===== src/rtl/cpu_pkg.sv =====
// Shared widths, reset address, fetch state encoding and instruction field positions
// for the fetch stage and the blocks around it.
package cpu_pkg;
    localparam int ADDR_W   = 8;
    localparam int INSTR_W  = 11;
    localparam logic [ADDR_W-1:0] RESET_PC = 8'h00;

    typedef enum logic [1:0] {
        FS_BOOT = 2'd0,
        FS_RUN  = 2'd1,
        FS_HALT = 2'd2
    } fetch_state_t;

    localparam int INSTR_TYPE_BIT = 10;
    localparam int OPCODE_MSB     = 9;
    localparam int OPCODE_LSB     = 6;
    localparam int OP1_MSB        = 5;
    localparam int OP1_LSB        = 3;
    localparam int OP2_MSB        = 2;
    localparam int OP2_LSB        = 0;

    function automatic logic [3:0] instr_opcode(input logic [INSTR_W-1:0] instr);
        return instr[OPCODE_MSB:OPCODE_LSB];
    endfunction
endpackage


===== src/rtl/fetch_unit_if.sv =====
// Fetch-stage bus: instruction-memory read port, decoder-side code port and control.
// master = the fetch unit; slave = memory/decoder/execute side.
interface fetch_unit_if #(
    parameter int ADDR_W  = cpu_pkg::ADDR_W,
    parameter int INSTR_W = cpu_pkg::INSTR_W
);
    logic [ADDR_W-1:0]  imem_addr;
    logic [INSTR_W-1:0] imem_rdata;
    logic               stall;
    logic               redirect;
    logic [ADDR_W-1:0]  redirect_pc;
    logic               halt;
    logic [INSTR_W-1:0] code;
    logic               code_valid;
    logic [ADDR_W-1:0]  code_pc;
    logic               halted;

    modport master (
        output imem_addr, code, code_valid, code_pc, halted,
        input  imem_rdata, stall, redirect, redirect_pc, halt
    );

    modport slave (
        input  imem_addr, code, code_valid, code_pc, halted,
        output imem_rdata, stall, redirect, redirect_pc, halt
    );
endinterface


===== src/rtl/fetch_unit_skid.sv =====
// One-entry skid buffer holding an instruction word and its address while the
// decoder is stalled. Flush wins over load; load wins over drain (replace).
module fetch_unit_skid #(
    parameter int ADDR_W  = 8,
    parameter int INSTR_W = 11
) (
    input  logic               i_clk,
    input  logic               i_rst,
    input  logic               i_load,
    input  logic               i_drain,
    input  logic               i_flush,
    input  logic [INSTR_W-1:0] i_data,
    input  logic [ADDR_W-1:0]  i_pc,
    output logic               o_valid,
    output logic [INSTR_W-1:0] o_data,
    output logic [ADDR_W-1:0]  o_pc
);
    logic               r_valid;
    logic [INSTR_W-1:0] r_data;
    logic [ADDR_W-1:0]  r_pc;

    always_ff @(posedge i_clk) begin
        if (i_rst) begin
            r_valid <= 1'b0;
            r_data  <= '0;
            r_pc    <= '0;
        end else if (i_flush) begin
            r_valid <= 1'b0;
        end else if (i_load) begin
            r_valid <= 1'b1;
            r_data  <= i_data;
            r_pc    <= i_pc;
        end else if (i_drain) begin
            r_valid <= 1'b0;
        end
    end

    assign o_valid = r_valid;
    assign o_data  = r_data;
    assign o_pc    = r_pc;
endmodule


===== src/rtl/fetch_unit.sv =====
// Instruction fetch: sequences the PC into a 1-cycle-latency instruction memory and
// delivers one word per cycle to the decoder, with redirect, stall and sticky halt.
module fetch_unit
    import cpu_pkg::*;
#(
    parameter int                ADDR_W   = cpu_pkg::ADDR_W,
    parameter int                INSTR_W  = cpu_pkg::INSTR_W,
    parameter logic [ADDR_W-1:0] RESET_PC = cpu_pkg::RESET_PC
) (
    input  logic          i_clk,
    input  logic          i_rst,
    fetch_unit_if.master  bus
);
    fetch_state_t       r_state, w_state_nxt;
    logic [ADDR_W-1:0]  r_addr, w_addr_nxt;
    logic               r_inflight_v, w_inflight_v_nxt;
    logic [ADDR_W-1:0]  r_inflight_pc, w_inflight_pc_nxt;
    logic [INSTR_W-1:0] r_code, w_code_nxt;
    logic               r_code_valid, w_code_valid_nxt;
    logic [ADDR_W-1:0]  r_code_pc, w_code_pc_nxt;
    logic               r_halted, w_halted_nxt;

    logic               w_skid_load, w_skid_drain, w_skid_flush;
    logic               w_skid_v;
    logic [INSTR_W-1:0] w_skid_data;
    logic [ADDR_W-1:0]  w_skid_pc;

    fetch_unit_skid #(
        .ADDR_W  (ADDR_W),
        .INSTR_W (INSTR_W)
    ) u_skid (
        .i_clk   (i_clk),
        .i_rst   (i_rst),
        .i_load  (w_skid_load),
        .i_drain (w_skid_drain),
        .i_flush (w_skid_flush),
        .i_data  (bus.imem_rdata),
        .i_pc    (r_inflight_pc),
        .o_valid (w_skid_v),
        .o_data  (w_skid_data),
        .o_pc    (w_skid_pc)
    );

    always_ff @(posedge i_clk) begin
        if (i_rst) begin
            r_state       <= FS_BOOT;
            r_addr        <= RESET_PC;
            r_inflight_v  <= 1'b0;
            r_inflight_pc <= '0;
            r_code        <= '0;
            r_code_valid  <= 1'b0;
            r_code_pc     <= '0;
            r_halted      <= 1'b0;
        end else begin
            r_state       <= w_state_nxt;
            r_addr        <= w_addr_nxt;
            r_inflight_v  <= w_inflight_v_nxt;
            r_inflight_pc <= w_inflight_pc_nxt;
            r_code        <= w_code_nxt;
            r_code_valid  <= w_code_valid_nxt;
            r_code_pc     <= w_code_pc_nxt;
            r_halted      <= w_halted_nxt;
        end
    end

    always_comb begin
        w_state_nxt       = r_state;
        w_addr_nxt        = r_addr;
        w_inflight_v_nxt  = r_inflight_v;
        w_inflight_pc_nxt = r_inflight_pc;
        w_code_nxt        = r_code;
        w_code_valid_nxt  = r_code_valid;
        w_code_pc_nxt     = r_code_pc;
        w_halted_nxt      = r_halted;
        w_skid_load       = 1'b0;
        w_skid_drain      = 1'b0;
        w_skid_flush      = 1'b0;

        case (r_state)
            FS_BOOT: begin
                if (bus.halt) begin
                    w_state_nxt      = FS_HALT;
                    w_code_valid_nxt = 1'b0;
                    w_inflight_v_nxt = 1'b0;
                    w_skid_flush     = 1'b1;
                    w_halted_nxt     = 1'b1;
                end else begin
                    // RESET_PC is already on imem_addr, so its read is in flight now.
                    w_inflight_v_nxt  = 1'b1;
                    w_inflight_pc_nxt = r_addr;
                    w_addr_nxt        = r_addr + ADDR_W'(1);
                    w_state_nxt       = FS_RUN;
                end
            end
            FS_RUN: begin
                if (bus.halt) begin
                    w_state_nxt      = FS_HALT;
                    w_code_valid_nxt = 1'b0;
                    w_inflight_v_nxt = 1'b0;
                    w_skid_flush     = 1'b1;
                    w_halted_nxt     = 1'b1;
                end else if (bus.redirect) begin
                    w_code_valid_nxt = 1'b0;
                    w_inflight_v_nxt = 1'b0;
                    w_skid_flush     = 1'b1;
                    w_addr_nxt       = bus.redirect_pc;
                end else if (bus.stall) begin
                    // The address stays put, so the read data of an uncaptured
                    // in-flight word would be lost next cycle: park it in the skid.
                    if (r_inflight_v && !w_skid_v) begin
                        w_skid_load      = 1'b1;
                        w_inflight_v_nxt = 1'b0;
                    end
                end else if (w_skid_v) begin
                    w_code_nxt       = w_skid_data;
                    w_code_pc_nxt    = w_skid_pc;
                    w_code_valid_nxt = 1'b1;
                    if (r_inflight_v) begin
                        w_skid_load      = 1'b1;
                        w_inflight_v_nxt = 1'b0;
                    end else begin
                        // imem_addr has been re-read throughout the stall, so the
                        // next word can be issued now without a bubble.
                        w_skid_drain      = 1'b1;
                        w_inflight_v_nxt  = 1'b1;
                        w_inflight_pc_nxt = r_addr;
                        w_addr_nxt        = r_addr + ADDR_W'(1);
                    end
                end else begin
                    w_code_valid_nxt = r_inflight_v;
                    if (r_inflight_v) begin
                        w_code_nxt    = bus.imem_rdata;
                        w_code_pc_nxt = r_inflight_pc;
                    end
                    w_inflight_v_nxt  = 1'b1;
                    w_inflight_pc_nxt = r_addr;
                    w_addr_nxt        = r_addr + ADDR_W'(1);
                end
            end
            FS_HALT: begin
                w_halted_nxt = 1'b1;
            end
            default: begin
                w_state_nxt = FS_BOOT;
            end
        endcase
    end

    assign bus.imem_addr  = r_addr;
    assign bus.code       = r_code;
    assign bus.code_valid = r_code_valid;
    assign bus.code_pc    = r_code_pc;
    assign bus.halted     = r_halted;
endmodule


===== src/flat_wrapper.sv =====
// flat-port wrapper written by rule: the top's interface ports become plain ports
module fetch_unit_flat import cpu_pkg::*;
#(
    parameter int                ADDR_W   = cpu_pkg::ADDR_W,
    parameter int                INSTR_W  = cpu_pkg::INSTR_W,
    parameter logic [ADDR_W-1:0] RESET_PC = cpu_pkg::RESET_PC
)
  (i_clk, i_rst, bus_imem_addr, bus_code, bus_code_valid, bus_code_pc, bus_halted, bus_imem_rdata, bus_stall, bus_redirect, bus_redirect_pc, bus_halt);
  fetch_unit_if #(.ADDR_W(ADDR_W), .INSTR_W(INSTR_W)) bus_i ();
  input  logic i_clk;
  input  logic i_rst;
  output wire logic [$bits(bus_i.imem_addr)-1:0] bus_imem_addr;
  output wire logic [$bits(bus_i.code)-1:0] bus_code;
  output wire logic [$bits(bus_i.code_valid)-1:0] bus_code_valid;
  output wire logic [$bits(bus_i.code_pc)-1:0] bus_code_pc;
  output wire logic [$bits(bus_i.halted)-1:0] bus_halted;
  input wire logic [$bits(bus_i.imem_rdata)-1:0] bus_imem_rdata;
  input wire logic [$bits(bus_i.stall)-1:0] bus_stall;
  input wire logic [$bits(bus_i.redirect)-1:0] bus_redirect;
  input wire logic [$bits(bus_i.redirect_pc)-1:0] bus_redirect_pc;
  input wire logic [$bits(bus_i.halt)-1:0] bus_halt;
  assign bus_imem_addr = bus_i.imem_addr;
  assign bus_code = bus_i.code;
  assign bus_code_valid = bus_i.code_valid;
  assign bus_code_pc = bus_i.code_pc;
  assign bus_halted = bus_i.halted;
  assign bus_i.imem_rdata = bus_imem_rdata;
  assign bus_i.stall = bus_stall;
  assign bus_i.redirect = bus_redirect;
  assign bus_i.redirect_pc = bus_redirect_pc;
  assign bus_i.halt = bus_halt;
  fetch_unit #(.ADDR_W(ADDR_W), .INSTR_W(INSTR_W), .RESET_PC(RESET_PC)) u_core (.i_clk(i_clk), .i_rst(i_rst), .bus(bus_i));
endmodule

===== config.mk =====
export PLATFORM = ihp-sg13g2
export DESIGN_NAME = fetch_unit_flat
export DESIGN_NICKNAME = d
export VERILOG_FILES = /design/src/rtl/cpu_pkg.sv /design/src/rtl/fetch_unit_if.sv /design/src/rtl/fetch_unit_skid.sv /design/src/rtl/fetch_unit.sv /design/src/flat_wrapper.sv
export SDC_FILE = /design/constraint.sdc
export NUM_CORES = 1
export LEC_CHECK = 0
export BUFFER_PORTS_ARGS = -buffer_cell sg13g2_buf_2
export CAP_MARGIN = 25
export CORE_MARGIN = 20
export CORE_UTILIZATION = 60
export CTS_CLUSTER_SIZE = 6
export DETAILED_ROUTE_END_ITERATION = 12
export PLACE_DENSITY = 0.85
export REMOVE_ABC_BUFFERS = 1
export SETUP_SLACK_MARGIN = 0.4
export SYNTH_ARGS = -nofsm -noshare
export SYNTH_HDL_FRONTEND = slang
export SYNTH_SLANG_ARGS = --single-unit

===== constraint.sdc =====
create_clock -name i_clk -period 3.3 [get_ports i_clk]
set_input_delay 0.66 -clock i_clk [delete_from_list [all_inputs] [get_ports i_clk]]
set_output_delay 0.66 -clock i_clk [all_outputs]
set_load 0.005 [all_outputs]

Yosys cells after proc, flatten, opt, wreduce, memory -nomap -nowiden
Index checks and enable logic that the tools add are counted.

operators by class
  bitwise logic cells = 5
  $mul = 0
  reductions and logical operators = 17
  div/mod/pow operators = 0
  eq/ne operators = 14
  shift operators = 0
  add/sub/neg operators = 1
  order comparisons = 0
  multiplexer cells = 55

operators by type and width
  operator                                               count
  2-to-1 mux 8 bit                                       14
  case mux 8 bit (2 select lines)                        2
  2-to-1 mux 1 bit                                       30
  2-to-1 mux 11 bit                                      2
  inequality test 2 bit, second input constant           6
  AND reduction 5 bit                                    2
  adder 8 x 1 -> 8 bit, second input constant            1
  inequality test 4 bit, second input constant           2
  case mux 1 bit (2 select lines)                        4
  AND reduction 2 bit                                    4
  nonzero test 2 bit                                     4
  inequality test 3 bit, second input constant           2
  case mux 2 bit (3 select lines)                        1
  AND reduction 6 bit                                    1
  inequality test 5 x 4 -> 1 bit, second input constant  1
  NOT 1 bit                                              5
  2-to-1 mux 2 bit                                       2
  OR reduction 2 bit                                     2
  AND reduction 3 bit                                    1
  == test 2 x 1 -> 1 bit, second input constant          1
  == test 2 bit, second input constant                   1
  logical NOT 2 bit                                      1
  inequality test 2 x 1 -> 1 bit, second input constant  1
  logical AND 1 bit                                      1
  logical NOT 1 bit                                      1

storage, ports and cells
  bits in read-only memories = 0
  RAM bits = 0
  register bits after elaboration = 60
  latch bits = 0
  memories = 0

Depth between registers and ports, before layout
Gate-level depths: netlist of run 1.

  word-level depth = 8
  depth in mapped cells = 7
  mapped depth without buffers = 4

Hierarchy
A second synthesis of run 1 with hierarchy kept.

unflattened totals
  cells, all modules = 335
  area, all modules = 5990.8 µm²

by module, submodules not included
  module           instances  cells each  area an instance (µm²)  sequential area each (µm²)
  fetch_unit       1          246         4136.5                  1959.6
  fetch_unit_skid  1          89          1854.3                  979.8

Worst setup path after synthesis of run 1
Ideal clock, no wire load.

  path type = input -> register
  start = input bus_halt
  end = register u_core.r_code[0], in the netlist u_core.bus.code[0]
  buffers on the path = 2
  cell stages on the path = 6
  arrival time = 1.427 ns
  path slack = 1.745 ns
  cell sequence = or2_1 > buf_4 > nor4_2 > buf_8 > nor2_1 > nor3_2

on the way
  word-level cells in the longest chain between the ends = 2

ends and longest elaborated chain
  what                           line                source
  from (decl)                    flat_wrapper.sv:21  input wire logic [$bits(bus_i.halt)-1:0] bus_halt;
  NOT 1 bit (no line)            n/a
  AND reduction 5 bit (no line)  n/a
  to (signal assigned)           fetch_unit.sv:59    r_code <= w_code_nxt;
  to (decl)                      fetch_unit.sv:18    logic [INSTR_W-1:0] r_code, w_code_nxt;

Every way passes these cells.
A chain may end at the register's enable or synchronous reset.

Worst setup path after layout of run 1
  start = input bus_redirect
  end = register u_core.u_skid.r_data[0], in the netlist u_core.u_skid.o_data[0]

on the way
  word-level cells in the longest chain between the ends = 5

ends and longest elaborated chain
  what                             line                   source
  from (decl)                      flat_wrapper.sv:19     input wire logic [$bits(bus_i.redirect)-1:0] bus_redirect;
  2-to-1 mux 1 bit                 fetch_unit.sv:102      end else if (bus.redirect) begin
  2-to-1 mux 1 bit                 fetch_unit.sv:96       if (bus.halt) begin
  case mux 1 bit (2 select lines)  fetch_unit.sv:79       case (r_state)
  NOT 1 bit (no line)              n/a
  AND reduction 2 bit (no line) *  n/a
  to (signal assigned)             fetch_unit_skid.sv:31  r_data <= i_data;
  to (decl)                        fetch_unit_skid.sv:19  logic [INSTR_W-1:0] r_data;

Mark *: on every way between the ends. The rest lies on a longest branch, timed or not.

==> results.yml, run 1 <==
status:
  status: "finished with violations"
  violations: "fanout limit"
setup_path:
  r2r_setup_slack_ps: 1940
  endpoint_kind: "flip-flop"
  critical-path-slowest-cell: "nand4_1"
  arrival_ps: 1680
  path_cells: "buf_2, nor2b_1, nand4_1, buf_1, nand2_1, a21oi_1"
  r2r_end: "u_core.u_skid.o_data[0]$_SDFFE_PP0P_"
  crit_required_ps: 3500
  r2r-start: "u_core.r_state[0]$_SDFFE_PP0P_"
  crit_fanout: 8
  critPathMaxStageDelay_ps: 360
  critPathKind: "input pin to flip-flop"
  worstRegToRegCells: 5
  startpoint_type: "input pin"
routing:
  drt-total-wl_mm: 9.78
  firstDrtPassIters: 4
  drtIter0Drc: 160
  vias: 2599
  wl_per_cell_microns: 20.9
  via_per_inst: 5.54
  antenna_left: 0
  drc_errors: 0
power_and_ir_drop:
  leakagePower_nw: 153
  p_total_w: 0.00165
  vdd_ir_drop_max_uv: 2250
  power_density_nw_per_um2: 239
synth:
  synth-seq-cells: 60
  ys_types: 29
  ys.flop_type: "dfrbpq_1"
  avgSynthCellArea_sq_um: 16.7
  syn_area_sq_um: 5600
  synth_seq_area_share: 0.524
  syn_inst: 336
  ys_warn_count: 1
timing:
  drv_fanout: 1
  post-route-min-period_ps: 1490
  rsz0062_at_grt: "false"
  setup_viol: 0
  slew_violations: 0
  fmax_mhz: 673
  finalHoldViolCount: 0
  worst_slew_pin_slew_ps: 326
  tns_ps: 0
  max_slew_margin: 0.870
  skew_ps: 7.28
  fin_crit_sh: 0.450
global_route:
  grt_pass1_wl_mm: 15.7
  grt_overflow: 0
  track_usage: 0.0751
  antenna_found_initial: 0
  grt_max_degree: 17
  grt_pass1_vias: 2592
hold_path:
  min_path_type: "flip-flop to flip-flop"
  hold_end: "u_core.bus.halted$_SDFFE_PP0P_"
  min_from: "u_core.bus.halted$_SDFFE_PP0P_"
  hold_path_depth: 2
die:
  ioPinCount: 53
  rows: 24
  die_area_sq_um: 18700
  initial_core_util: 0.640
  die_h_microns: 137
  tap-cell-count: 0
  die_x_microns: 137
  core-area_sq_um: 8750
clock_network:
  htree_levels: 4
  cts.root.buffer_cell: "buf_4"
  cts_buffers: 17
  insertion_delay_ps: 330
  cts_tree: "done"
  clock_sinks: 60
  cts_buffer_depth: 2
  cts_setup_buffers: 0
  path_clk_slew_ps: 30
  cts_hold_buf: 0
  cts_resized: 0
placement:
  place_hpwl_mm: 7.66
  gp_congestion: 0.520
  numPortBuffers: 52
  dp.cells: 448
job:
  maxCapViolations: 0
cells_and_area:
  antenna_cells: 0
  final_nets: 491
  fin_cells: 469
  nFillCells: 391
  drive_above_1_share: 0.171
  area_delta_synth_final_pct: 23.0
## cells by family (layout without fill, tap and decap cells)
kind of cell,Yosys count,in the layout,share of synthesized area
other,1,60,0.00129
xor gates and xnor gates,1,1,0.00259
DFF,60,60,0.524
buffers and inverters,31,105,0.0440
muxes,20,20,0.0647
and+or+nand+nor,157,157,0.247
AOI/OAI and AO/OA,66,66,0.116
## worst max path at each step
stage,start,end,slack (ps),depth (start not counted)
global route,bus_redirect,u_core.u_skid.o_pc[2]$_SDFFE_PP0P_,1730,6
CTS,bus_redirect,u_core.u_skid.o_data[0]$_SDFFE_PP0P_,1850,6
floorplan,bus_redirect,u_core.u_skid.o_data[0]$_SDFFE_PP0P_,1640,4
detailed placement,bus_redirect,u_core.u_skid.o_data[0]$_SDFFE_PP0P_,1500,6
global placement,bus_redirect,u_core.u_skid.o_data[6]$_SDFFE_PP0P_,1550,6
finish,bus_redirect,u_core.u_skid.o_data[0]$_SDFFE_PP0P_,1810,6
## metrics by stage
stage               area (sq um)  hold slack (ps)   util  setup slack (ps)
floorplan                   5820              271      -              1640
global placement            6480              280  0.740              1550
detailed placement          6480              285  0.740              1500
CTS                         6890              294  0.788              1850
global route                6890              306  0.788              1730
finish                      6890              291  0.788              1810
## power by group
| group | total [W] | internal (W) | switching [W] |
|---|---|---|---|
| sequential | 0.00100 | 0.000995 | 0.00000734 |
| combinational | 0.0000730 | 0.0000304 | 0.0000425 |
| clock | 0.000571 | 0.000368 | 0.000203 |
| total | 0.00165 | 0.00139 | 0.000253 |
## worst max-delay path: cells and delay by family
| kind | cells | cell delay [ps] |
|---|---|---|
| compound gates | 1 | 70 |
| buf+inv | 2 | 310 |
| simple gates | 3 | 640 |
## synth_stat cells, types with 7 or more instances
cell type | n | area, sq um
nand2b_1 | 13 | 118
dfrbpq_1 | 60 | 2940
mux2_1 | 20 | 363
buf_1 | 18 | 131
a21oi_1 | 38 | 345
nor3_2 | 10 | 163
nor2b_1 | 8 | 72.6
nand2_1 | 48 | 348
o21ai_1 | 13 | 118
nor2_1 | 43 | 312
nor3_1 | 9 | 81.6
and2_1 | 7 | 63.5
## registers in the layout, indices dropped and copies added (netlist names), 2 cells and up
name,count
u_core.u_skid.o_pc,8
u_core.bus.code,11
u_core.r_inflight_pc,8
u_core.bus.imem_addr,8
u_core.u_skid.o_data,11
u_core.r_state,2
u_core.bus.code_pc,8
## routing by layer
layer / routed length (microns) / up-vias / GRT usage
Metal3: 4070 / 57 / 0.110
Metal5: 0 / - / 0
Metal4: 285 / 0 / 0.000767
Metal1: - / 1393 / -
Metal2: 5430 / 1149 / 0.201
## cells in the final DEF, fill, tap and decap left out, types with 16 or more instances in the layout
master	count
nand2_1	48
mux2_1	20
nor2_1	43
buf_2	52
buf_8	16
dfrbpq_1	60
a21oi_1	38
tiehi	60
buf_1	26
## cell type report
type	instances	area (sq um)	area share
Clock inverter	4	21.8	0.00316
Timing Repair Buffer	78	660	0.0958
Inverter	6	32.7	0.00474
Clock buffer	17	392	0.0569
Multi-Input combinational cell	244	2410	0.350
Sequential cell	60	2940	0.426
Tie cell	60	435	0.0632
Power figures use the tool's default switching activity.
==> run 2, diff against run 1 <==
--- a/config.mk
+++ b/config.mk
@@ -8,10 +8,10 @@
 export BUFFER_PORTS_ARGS = -buffer_cell sg13g2_buf_2
 export CAP_MARGIN = 25
 export CORE_MARGIN = 20
-export CORE_UTILIZATION = 60
+export CORE_UTILIZATION = 57
 export CTS_CLUSTER_SIZE = 6
 export DETAILED_ROUTE_END_ITERATION = 12
-export PLACE_DENSITY = 0.85
+export PLACE_DENSITY = 0.81
 export REMOVE_ABC_BUFFERS = 1
 export SETUP_SLACK_MARGIN = 0.4
 export SYNTH_ARGS = -nofsm -noshare
==> constraint.sdc (replaced) <==
create_clock -name i_clk -period 1.4 [get_ports i_clk]
set_input_delay 0.28 -clock i_clk [delete_from_list [all_inputs] [get_ports i_clk]]
set_output_delay 0.28 -clock i_clk [all_outputs]
set_load 0.005 [all_outputs]
==> results.yml, run 2 (synthesis gave the netlist of run 1 again) <==
status:
  status: "finished with violations"
  violations: "fanout limit"
placement:
  dp.cells: 454
  place_area_sq_um: 6550
  numPortBuffers: 52
  place_hpwl_mm: 7.81
  dp_slack_ps: 57.1
  gp_congestion: 0.520
clock_network:
  htree_levels: 4
  cts_tree: "done"
  path_clk_slew_ps: 30
  cts_buffer_depth: 2
  insertion_delay_ps: 330
  cts_buffers: 17
  cts.root.buffer_cell: "buf_4"
  clock_sinks: 60
timing:
  tns_ps: 0
  worst_slew_pin_slew_ps: 230
  fmax_mhz: 946
  finalHoldViolCount: 0
  worst_slack_ps: 343
  drv_fanout: 1
  rsz0062_at_grt: "true"
  fin_crit_sh: 0.755
  setup_viol: 0
  post-route-min-period_ps: 1060
  slew_violations: 0
  max_slew_margin: 0.908
  skew_ps: 6.44
cells_and_area:
  fin_cells: 513
  fin_area_sq_um: 7980
  final_cell_mix: "64 x buf_2, 60 x tiehi, 50 x dfrbpq_1"
  area_delta_synth_final_pct: 42.4
  mostFrequentLayoutCell: "buf_2"
  final_nets: 535
  antenna_cells: 0
  drive_above_1_share: 0.411
global_route:
  grt_overflow: 0
  antenna_found_initial: 0
  grt_pass1_vias: 2777
  grt_pass1_wl_mm: 16.6
  grt_max_degree: 17
  track_usage: 0.0754
setup_path:
  crit_required_ps: 1600
  arrival_ps: 1260
  critPathKind: "flip-flop to flip-flop"
  startpoint_type: "flip-flop"
  critPathMaxStageDelay_ps: 280
  r2r_setup_slack_ps: 340
  critical-path-slowest-cell: "and4_2"
  crit_fanout: 8
  endpoint_kind: "flip-flop"
  path_cells: "nor2b_2, and4_2, buf_8, nand2_2, a21oi_1"
routing:
  via_per_inst: 5.70
  firstDrtPassIters: 4
  antenna_left: 0
  vias: 2923
  wl_per_cell_microns: 24.2
  drc_errors: 0
  drtIter0Drc: 219
  drt-total-wl_mm: 12.4
power_and_ir_drop:
  power_frac_comb: 0.061
  p_switching_w: 0.000648
  seqPwrFrac: 0.595
  p_int_w: 0.00333
  clkPwrFrac: 0.344
  leakagePower_nw: 154
  vdd_ir_drop_max_uv: 5570
  power_density_nw_per_um2: 498
  p_sw_frac: 0.163
die:
  die_area_sq_um: 19400
  die_h_microns: 139
  tap-cell-count: 0
  initial_core_util: 0.600
  core-area_sq_um: 9340
  die_x_microns: 139
  rows: 25
  ioPinCount: 53
job:
  maxCapViolations: 0
hold_path:
  min_path_type: "input pin to flip-flop"
run 2: worst paths after layout:
| path | start | to | cells past startpoint |
|---|---|---|---|
| min reg2reg | u_core.bus.halted$_SDFFE_PP0P_ | u_core.bus.halted$_SDFFE_PP0P_ | 2 |
| min | bus_imem_rdata[3] | u_core.u_skid.o_data[3]$_SDFFE_PP0P_ | 3 |
| max reg2reg | u_core.r_state[0]$_SDFFE_PP0P_ | u_core.u_skid.o_pc[3]$_SDFFE_PP0P_ | 5 |
| max | u_core.r_state[0]$_SDFFE_PP0P_ | u_core.u_skid.o_pc[3]$_SDFFE_PP0P_ | 5 |
run 2: metrics by stage:
step	hold slack, ps	util	total power (W)
after detailed placement	289	0.701	0.00256
after global placement	277	0.701	0.00255
after global routing	104	0.854	0.00409
after CTS	115	0.784	0.00395
final	132	0.854	0.00398
after floorplan	271	-	0.00247
run 2: power by group through the flow:
stage               Combinational (W)  Sequential, W  Clock, W
detailed placement           0.000174        0.00239         0
floorplan                   0.0000904        0.00238         0
global route                 0.000263        0.00237   0.00146
global placement             0.000169        0.00238         0
finish                       0.000244        0.00237   0.00137
CTS                          0.000209        0.00236   0.00138
run 2: layer usage:
layer | track usage | part of all wire | wire [microns] | vias up
Metal3 | 0.121 | 0.41 | 5090 | 111
Metal5 | 0 | 0 | 0 | -
Metal2 | 0.189 | 0.53 | 6520 | 1323
Metal4 | 0 | 0.063 | 785 | 0
Metal1 | - | - | - | 1489
run 2: timing repair:
item / in CTS / in global routing
resized for setup: 37 / 108
endpoints found under the setup margin: 57 / 59
setup buffers: 25 / 13
hold buffers: 0 / 0
pin swaps: 12 / 45
run 2: layout make-up:
type / count / area (sq um)
Clock buffer: 17 / 392
Tie cell: 60 / 435
Clock inverter: 4 / 21.8
Multi-Input combinational cell: 244 / 2790
Timing Repair Buffer: 122 / 1360
Inverter: 6 / 32.7
Sequential cell: 60 / 2960
Fill cell: 308 / 1360
run 2: worst max-delay path: cells and delay by family (launching register included):
kind	cells	cell delay, ps
compound gates	1	90
simple gates	3	510
buf+inv	1	130
flops	1	200
==> run 3, diff against run 2 <==
--- a/config.mk
+++ b/config.mk
@@ -5,13 +5,14 @@
 export SDC_FILE = /design/constraint.sdc
 export NUM_CORES = 1
 export LEC_CHECK = 0
+export ABC_AREA = 1
 export BUFFER_PORTS_ARGS = -buffer_cell sg13g2_buf_2
 export CAP_MARGIN = 25
 export CORE_MARGIN = 20
-export CORE_UTILIZATION = 57
+export CORE_UTILIZATION = 56
 export CTS_CLUSTER_SIZE = 6
 export DETAILED_ROUTE_END_ITERATION = 12
-export PLACE_DENSITY = 0.81
+export PLACE_DENSITY = 0.8
 export REMOVE_ABC_BUFFERS = 1
 export SETUP_SLACK_MARGIN = 0.4
 export SYNTH_ARGS = -nofsm -noshare
==> constraint.sdc (replaced) <==
create_clock -name i_clk -period 1 [get_ports i_clk]
set_input_delay 0.2 -clock i_clk [delete_from_list [all_inputs] [get_ports i_clk]]
set_output_delay 0.2 -clock i_clk [all_outputs]
set_load 0.005 [all_outputs]
==> results.yml, run 3 <==
synth:
  avgSynthCellArea_sq_um: 15.9
  synth_top_area_cell: "dfrbpq_1"
  ys_types: 24
  ys_warn_count: 1
  synth-seq-cells: 60
  ys.flop_type: "dfrbpq_1"
  syn_area_sq_um: 5360
  synth_area_leaders: "dfrbpq_1 55%, a21oi_1 12%, o21ai_1 9.6%"
  yosysMostFrequentCell: "a21oi_1"
  synth_seq_area_share: 0.548
  synthTopCellsByCount: "71 x a21oi_1, 60 x dfrbpq_1, 57 x o21ai_1"
  synth_top_area_frac: 0.548
  syn_inst: 337
power_and_ir_drop:
  power_frac_comb: 0.071
  p_sw_frac: 0.162
  p_switching_w: 0.000910
  vdd_ir_drop_max_uv: 8030
  power_density_nw_per_um2: 717
  p_int_w: 0.00472
  clkPwrFrac: 0.336
  leakagePower_nw: 156
  seqPwrFrac: 0.594
global_route:
  track_usage: 0.0825
  grt_max_degree: 17
  grt_pass1_wl_mm: 17.9
  antenna_found_initial: 0
  grt_overflow: 0
  grt_pass1_vias: 2875
job:
  maxCapViolations: 0
timing:
  drv_fanout: 1
  slew_violations: 0
  finalHoldViolCount: 0
  hold-worst-slack_ps: 54.2
  worst_slack_ps: -105
  setup_viol: 56
  worst_slew_pin_slew_ps: 215
  rsz0062_at_grt: "true"
  fin_crit_sh: 1.11
  skew_ps: 2.62
  post-route-min-period_ps: 1110
  max_slew_margin: 0.914
  fmax_mhz: 905
routing:
  drt-total-wl_mm: 11.2
  wl_metal4_microns: 301
  dr_wl_metal3_mm: 4.57
  antenna_left: 0
  drt-metal2-wl_mm: 6.33
  firstDrtPassIters: 4
  via_per_inst: 5.14
  vias: 2908
  drc_errors: 0
  wl_per_cell_microns: 19.8
  drtIter0Drc: 184
cells_and_area:
  mostFrequentLayoutCell: "buf_1"
  area_delta_synth_final_pct: 46.4
  nFillCells: 311
  antenna_cells: 0
  final_nets: 588
  drive_above_1_share: 0.286
  final_cell_mix: "82 x buf_1, 64 x a21oi_1, 61 x buf_2"
setup_path:
  worstRegToRegCells: 10
  crit_fanout: 8
  startpoint_type: "flip-flop"
  endpoint_kind: "flip-flop"
  r2r_end: "u_core.r_inflight_pc[3]$_SDFFE_PP0P_"
  r2r-start: "u_core.r_state[1]$_SDFFE_PP0P_"
  r2r_setup_slack_ps: -110
  arrival_ps: 1310
  critPathKind: "flip-flop to flip-flop"
  crit_required_ps: 1210
clock_network:
  cts_buffer_depth: 2
  cts_hold_buf: 0
  clock_sinks: 60
  insertion_delay_ps: 330
  cts_tree: "done"
  cts.root.buffer_cell: "buf_4"
  cts_buffers: 17
  htree_levels: 4
  path_clk_slew_ps: 30
die:
  die_area_sq_um: 19000
  core-area_sq_um: 9210
  initial_core_util: 0.582
  rows: 25
  die_x_microns: 138
  ioPinCount: 53
  die_h_microns: 138
  tap-cell-count: 0
placement:
  gp_congestion: 0.539
  numPortBuffers: 52
  dp_slack_ps: -170
  place_hpwl_mm: 7.73
hold_path:
  min_from: "bus_redirect_pc[6]"
  min_path_type: "input pin to flip-flop"
  hold_end: "u_core.bus.imem_addr[6]$_SDFFE_PP0P_"
  hold_path_depth: 3
status:
  status: "finished with violations"
  violations: "fanout limit, setup timing"
## run 3: cell type report
| cell class | instances | area (sq um) | share of cell area |
|---|---|---|---|
| clock buffer | 17 | 392 | 0.0499 |
| multi-input combinational | 211 | 2000 | 0.255 |
| inverter | 43 | 250 | 0.0319 |
| timing repair buffer | 171 | 1780 | 0.227 |
| sequential | 60 | 2970 | 0.378 |
| tie | 60 | 435 | 0.0555 |
| clock inverter | 4 | 21.8 | 0.00277 |
## run 3: through the flow
stage | cell area, sq um | setup TNS, ps | util | power [W] | std cells
after floorplan | 5540 | -35750 | - | 0.00352 | 374
after detailed placement | 6660 | -5510 | 0.723 | 0.00368 | 489
after global placement | 6660 | -3380 | 0.723 | 0.00367 | 489
after global routing | 7850 | -8010 | 0.853 | 0.00582 | 566
after CTS | 7640 | -1480 | 0.830 | 0.00563 | 550
final | 7850 | -3160 | 0.853 | 0.00563 | 566
## run 3: worst max-delay path, stage by stage, from the launching register on
cell and delay, ps:
dfrbpq_2 200, buf_1 80, inv_2 30, nand2_2 50, a21oi_2 50, nor2_1 70, nand3_1 130, buf_8 130
buf_8 80, o21ai_1 100, a21oi_1 50
## run 3: what timing repair did
item                       4_1_cts  5_1_grt
setup buffers                   40       16
resized for setup               59       15
gates cloned                     0        0
setup endpoints to repair       87       89
pin swaps                       14       13
## run 3: how the worst max path moves through the flow
stage / start / endpoint / slack [ps] / depth (start not counted)
floorplan: u_core.u_skid.o_valid$_SDFFE_PP0P_ / u_core.u_skid.o_data[2]$_SDFFE_PP0P_ / -1260 / 4
global placement: bus_halt / u_core.bus.code[8]$_SDFFE_PP0P_ / -110 / 10
detailed placement: bus_halt / u_core.bus.code_pc[4]$_SDFFE_PP0P_ / -170 / 10
CTS: u_core.r_state[1]$_SDFFE_PP0P_ / u_core.u_skid.o_data[4]$_SDFFE_PP0P_ / -60 / 8
global route: u_core.r_state[1]$_SDFFE_PP0P_ / u_core.u_skid.o_pc[3]$_SDFFE_PP0P_ / -190 / 8
finish: u_core.r_state[1]$_SDFFE_PP0P_ / u_core.r_inflight_pc[3]$_SDFFE_PP0P_ / -110 / 10
## run 3: cell families (layout without fill, tap and decap cells)
logic type             count (synthesis)  count (layout)  synth area share
AND/OR/NAND/NOR                       71              71             0.109
AO/OA/AOI/OAI                        140             140             0.249
buffers and inverters                 65             235            0.0927
other                                  1              60           0.00135
flip-flops                            60              60             0.548
## run 3: power by group through the flow
stage / clock network (W) / registers (W) / logic (W)
after floorplan: 0 / 0.00337 / 0.000155
after global placement: 0 / 0.00337 / 0.000299
after detailed placement: 0 / 0.00337 / 0.000310
after CTS: 0.00192 / 0.00334 / 0.000369
after global routing: 0.00203 / 0.00335 / 0.000437
final: 0.00189 / 0.00334 / 0.000397
## run 3: per-layer routing
layer	global-route usage	vias to the layer above	part of all wire
Metal5	0	-	0.00062
Metal4	0.00220	2	0.027
Metal3	0.122	63	0.41
Metal2	0.219	1277	0.56
Metal1	-	1566	-
